### src/rtl/shift_unit.sv
// shift_unit: multi-cycle barrel-free shifter.
// The unit accepts one request in IDLE and shifts a working register by up
// to STEP positions per cycle in SHIFT. It then holds the result in DONE
// until the consumer takes it.
module shift_unit #(
  parameter int WIDTH = 8,
  parameter int STEP  = 1
) (
  input  logic                     i_clk,
  input  logic                     i_rst,
  input  logic                     i_valid,
  output logic                     o_ready,
  input  logic [WIDTH-1:0]         i_data,
  input  logic [$clog2(WIDTH)-1:0] i_shamt,
  input  logic [1:0]               i_mode,
  output logic                     o_valid,
  input  logic                     i_ready,
  output logic [WIDTH-1:0]         o_result,
  output logic                     o_busy
);

  localparam int SHW = $clog2(WIDTH);
  localparam logic [SHW-1:0] STEP_MAX  = SHW'(STEP);
  localparam logic [SHW:0]   WIDTH_EXT = (SHW+1)'(WIDTH);

  typedef enum logic [1:0] {
    IDLE,
    SHIFT,
    DONE
  } state_t;

  typedef enum logic [1:0] {
    MODE_LSL = 2'b00,
    MODE_LSR = 2'b01,
    MODE_ASR = 2'b10,
    MODE_ROR = 2'b11
  } mode_t;

  state_t           state;
  mode_t            mode_q;
  logic [WIDTH-1:0] work;
  logic [SHW-1:0]   remaining;
  logic [SHW-1:0]   step_k;
  logic [SHW:0]     rot_amt;
  logic [WIDTH-1:0] shifted;

  assign o_result = work;

  // Positions to move this cycle: the smaller of what is left and STEP.
  always_comb begin
    step_k = (remaining < STEP_MAX) ? remaining : STEP_MAX;
  end

  // One partial shift of the working register in the captured mode.
  // The arithmetic fill uses the working register's MSB. That bit keeps the
  // captured sign across every partial step.
  always_comb begin
    rot_amt = WIDTH_EXT - {1'b0, step_k};
    shifted = work;
    case (mode_q)
      MODE_LSL: shifted = work << step_k;
      MODE_LSR: shifted = work >> step_k;
      MODE_ASR: shifted = $signed(work) >>> step_k;
      MODE_ROR: shifted = (work >> step_k) | (work << rot_amt);
      default:  shifted = work;
    endcase
  end

  // Control FSM with registered handshake and busy outputs.
  always_ff @(posedge i_clk) begin
    if (i_rst) begin
      state     <= IDLE;
      mode_q    <= MODE_LSL;
      work      <= '0;
      remaining <= '0;
      o_ready   <= 1'b1;
      o_valid   <= 1'b0;
      o_busy    <= 1'b0;
    end else begin
      case (state)
        IDLE: begin
          if (i_valid) begin
            work      <= i_data;
            mode_q    <= mode_t'(i_mode);
            remaining <= i_shamt;
            o_ready   <= 1'b0;
            o_busy    <= 1'b1;
            if (i_shamt == '0) begin
              state   <= DONE;
              o_valid <= 1'b1;
            end else begin
              state   <= SHIFT;
            end
          end
        end
        SHIFT: begin
          work      <= shifted;
          remaining <= remaining - step_k;
          if (remaining == step_k) begin
            state   <= DONE;
            o_valid <= 1'b1;
          end
        end
        DONE: begin
          if (i_ready) begin
            state   <= IDLE;
            o_valid <= 1'b0;
            o_ready <= 1'b1;
            o_busy  <= 1'b0;
          end
        end
        default: begin
          state   <= IDLE;
          o_ready <= 1'b1;
          o_valid <= 1'b0;
          o_busy  <= 1'b0;
        end
      endcase
    end
  end

endmodule

### config.mk
export PLATFORM = asap7
export DESIGN_NAME = shift_unit
export DESIGN_NICKNAME = d
export VERILOG_FILES = /design/src/rtl/shift_unit.sv
export SDC_FILE = /design/constraint.sdc
export NUM_CORES = 1
export LEC_CHECK = 0
export BUFFER_PORTS_ARGS = -buffer_cell BUFx2_ASAP7_75t_R
export CORE_UTILIZATION = 55
export CORNER = WC
export CTS_CLUSTER_SIZE = 8
export DETAILED_ROUTE_END_ITERATION = 7
export PLACE_DENSITY = 0.81
export SLEW_MARGIN = 20
export SYNTH_ARGS = -nofsm -noshare
export SYNTH_HDL_FRONTEND = slang
export SYNTH_SLANG_ARGS = --single-unit
### constraint.sdc
# times in ps, capacitances in fF
create_clock -name i_clk -period 870 [get_ports i_clk]
set_input_delay 174 -clock i_clk [delete_from_list [all_inputs] [get_ports i_clk]]
set_output_delay 174 -clock i_clk [all_outputs]
set_load 1 [all_outputs]
* After elaboration in Yosys (flattened, before gate mapping)
Cells that the tools add are included.
Cells by class: add/sub/neg operators 2, $mul 0, divide/modulo/power cells 0, order comparisons 1, eq/ne operators 10, shift-type cells 4, multiplexer cells 21, bitwise operators 2, reductions and logical operators 9
Operators with widths (count):
- $pmux W8 S4 | 1
- $pmux W8 S2 | 1
- $pmux W1 S3 | 3
- $mux W2 | 4
- $mux W8 | 1
- $ne A2 B2 Y1 const B | 4
- $or A8 B8 Y8 | 1
- $shl A8 B3 Y8 | 1
- $shl A8 B4 Y8 | 1
- $shr A8 B3 Y8 | 1
- $sshr A8 B3 Y8 | 1
- $mux W1 | 7
- $eq A2 B2 Y1 const B | 3
- $mux W3 | 2
- $pmux W2 S3 | 1
- $pmux W3 S2 | 1
- $reduce_and A3 Y1 | 2
- $eq A2 B1 Y1 const B | 2
- $logic_not A2 Y1 | 2
- $reduce_and A2 Y1 | 2
- $reduce_and A4 Y1 | 1
- $sub A4 B3 Y4 const A | 1
- $eq A3 B3 Y1 | 1
- $logic_not A3 Y1 | 1
- 4 further kinds | 4
Word-level totals: bits in registers 18, bits in latches 0, memory bits (writable) 0, memory bits (read-only) 0, input bits 17, output and inout bits 11, word-level logic and storage cells 56, memories 0

* Depth between registers and ports, before layout
depth in word-level cells 7, depth in mapped cells 6, gate-level depth less buffers 4

* Worst setup path before layout
Ideal clock, no wire load.
path kind input port to flip-flop, start in i_valid, end reg state[1], setup time 29.9 ps, arrival time 349.0 ps, data required time 840.1 ps, slack 491.1 ps, cell stages on the path 5, path buffers 1, path through NAND2x1 -> OA211x2 -> BUFx3 -> OR4x1 -> AOI21x1
On the way: longest elaborated chain between the ends 2
Ends and longest elaborated chain:
- from (decl) | RTL line 11 | input logic i_valid,
- $ne A2 B2 Y1 (no line)
- $reduce_and A3 Y1 (no line)
- to (signal assigned) | RTL line 72 | state <= IDLE;
- to (signal assigned) | RTL line 89 | state <= DONE;
- to (signal assigned) | RTL line 92 | state <= SHIFT;
- to (decl) | RTL line 39 | state_t state;
No other way between the ends. A chain may end at the register's enable or synchronous reset.

* Worst setup path in the final report
start reg work[7] (netlist: o_result[7]), end out o_result[7]
RTL lines:
- from (decl) | RTL line 41 | logic [WIDTH-1:0] work;
- from (signal assigned) | RTL line 83 | work <= i_data;
- from (signal assigned) | RTL line 97 | work <= shifted;
- to (decl) | RTL line 18 | output logic [WIDTH-1:0] o_result,
No word-level cell between the ends.

==> metrics.txt <==
Detailed Routing Iterations Pass 1 2; Worst Max-Slew Pin Slew 176 ps; Placed Instances 193; post-synthesis simple-gate area fraction 18.7%; first-pass GRT wire length 523 um; unrepaired setup endpoints after global routing no; H-Tree Depth 1; Yosys cell types 28; Cell Rows 20; Clock Tree Root BUFx2; initial DRC count 46; Max-slew headroom 45.1%; VDD IR-drop max 1.56 mV; cells along the critical path INVx1, BUFx2; Max Clk Rate 2400 MHz; Routed WL 322 um; Non-Filler Instances 197; vias per inst 6.84; antenna-violating nets left 0; Initial Util 57.5%; n_diodes 0; Post-CTS Setup Inserts 0; post-synthesis xor/xnor area fraction 0%; Setup-failing EPs final 0; Crit path largest cell delay 106 ps; Gate Count Post-Synth 141; crit path DAT 243 ps; R2R Path End o_result[0]$_SDFFE_PP0P_; # hold bufs at CTS 0; Critical-path top delay cell DFFHQNx1; final net count 175; layout cell share with drive strength beyond 1 35.0%; Vias 1348; largest net degree at the start of global routing 16; syn_area_per_cell 0.121 um2; Setup TNS Final 0 ps; power per cell area 3090 nW/um2; overall power 0.0592 mW; final setup margin 453 ps; Synth Register Bits 18; CTS clk-pin slew, worst paths 50 ps; DRC 0; Hold Vio Cnt, Final 0; CTS buffer count 3; Skew-Pair Late Insertion Delay 68 ps; Register-to-Register Path Depth 4; die width 7.58 um; critical path fanouts, max 4; r2r setup slk 455 ps; worst min path class reg -> reg; Setup WS pre-CTS 428 ps; Post-CTS Resized 0; Crit Reg-Reg Startpoint state[1]$_SDFFE_PP0P_; die area 57.4 um2; Die Span Y 7.58 um; RD Place Congestion 0.480; Setup CP Type reg -> out; post-synthesis compound-gate area fraction 35.9%; final period utilization 48.0%; commonest non-fill, non-tap cells in the layout 30 x BUFx2, 20 x INVx1, 18 x DFFHQNx1, 11 x OR3x1, 10 x AOI21x1; I/O Pins 28; Req. time, crit path 696 ps; global-route usage over all layers 6.88%; Worst setup SP type flop; DR WL/cell 1.63 um; vias in the first global route 1221; Sink Count 18; Critical Path Sink Type output pin; CTS tree done; main combinational cell family by area after synthesis compound AO/OA/AOI/OAI gates; Core Area 29.7 um2; grt ovf 0; dpl cell area 18.8 um2; Synth Warn # 1; post-synthesis instance area 17.1 um2; hold path start o_valid$_SDFFE_PP0P_; fin crit period 417 ps; clk buf depth 2; status finished, final reports clean; Finished Cell Area 19.1 um2; hold depth 1; Area Overhead vs Synth 11.8%; input/output buffers 27; post-synthesis adder-cell area fraction 0%; register area share after synthesis 30.7%; syn_nets 158; Worst Hold End o_valid$_SDFFE_PP0P_; Worst Skew 5.52 ps; Pleak 211 nW; commonest non-fill, non-tap cell in the layout BUFx2; Final HPWL DP 250 um; max_cap viols 0; Slew Viols, Final 0
[critical path: cells and delay by family, from the launching register on]
| kind | cells | cell delay [ps] |
|---|---|---|
| flip-flops | 1 | 106 |
| buffers and inverters | 2 | 70 |
[metrics by stage]
stage / util, % / hold WS, ps
final: 64.3 / 77.9
after global routing: 64.3 / 80.9
after CTS: 64.3 / 78.4
after detailed placement: 63.2 / 78.7
after global placement: 63.2 / 77.5
after floorplan: - / 75.7
[state kept, by name, indices dropped and copies added (netlist names)]
| signal | flops |
|---|---|
| state | 2 |
| o_valid | 1 |
| remaining | 3 |
| o_result | 8 |
| o_ready | 1 |
| o_busy | 1 |
| mode_q | 2 |
[worst max path at each step]
stage | to | start | depth (start not counted)
global route | o_result[7] | o_result[7]$_SDFFE_PP0P_ | 2
CTS | o_result[7] | o_result[7]$_SDFFE_PP0P_ | 2
detailed placement | o_result[0]$_SDFFE_PP0P_ | i_valid | 5
global placement | o_result[0]$_SDFFE_PP0P_ | i_valid | 5
floorplan | state[1]$_SDFFE_PP0P_ | i_valid | 5
finish | o_result[7] | o_result[7]$_SDFFE_PP0P_ | 2
[routing by layer]
| layer | up-vias | global-route usage (%) | wire (um) |
|---|---|---|---|
| M7 | - | 0 | 0 |
| M6 | 0 | 0 | 0 |
| M5 | 0 | 1.60 | 10 |
| M4 | 18 | 2.57 | 37 |
| M3 | 102 | 13.5 | 148 |
| M2 | 703 | 15.8 | 125 |
| M1 | 525 | - | - |
[cell usage after synthesis, drive strengths merged]
cell type,number,area (um2)
AO221,9,1.31
AND3,7,0.627
BUF,15,1.46
AOI21,10,1.17
DFFHQN,18,5.25
OAI21,7,0.816
AND2,5,0.437
NAND3,1,0.160
AO21,6,0.525
OA211,6,0.700
NOR2,1,0.0875
AOI22,3,0.437
NAND2,5,0.496
OR3,11,0.962
OA21,8,0.816
INV,23,1.06
AOI221,1,0.204
AOI211,1,0.175
AND4,2,0.204
AND5,1,0.117
OR4,1,0.102
[area by class of cell]
type	count	area, um2
clock buffer	4	0.335
tap	40	1.17
sequential	18	5.25
inverter	23	1.06
fill	179	10.6
multi-input combinational	85	9.35
timing repair buffer	27	1.97
[power breakdown]
group / leakage, nW / internal (mW) / switching, mW
Combinational: 156 / 0.0109 / 0.0101
Clock: 4.71 / 0.00440 / 0.00613
Sequential: 50.2 / 0.0231 / 0.00434
[logic make-up (layout without fill, tap and decap cells)]
group / after synthesis / count (layout)
flip-flops: 18 / 18
AO/OA/AOI/OAI: 51 / 51
buffers and inverters: 38 / 54
AND/OR/NAND/NOR: 34 / 34
No activity file was read; power rests on OpenSTA's default activity.
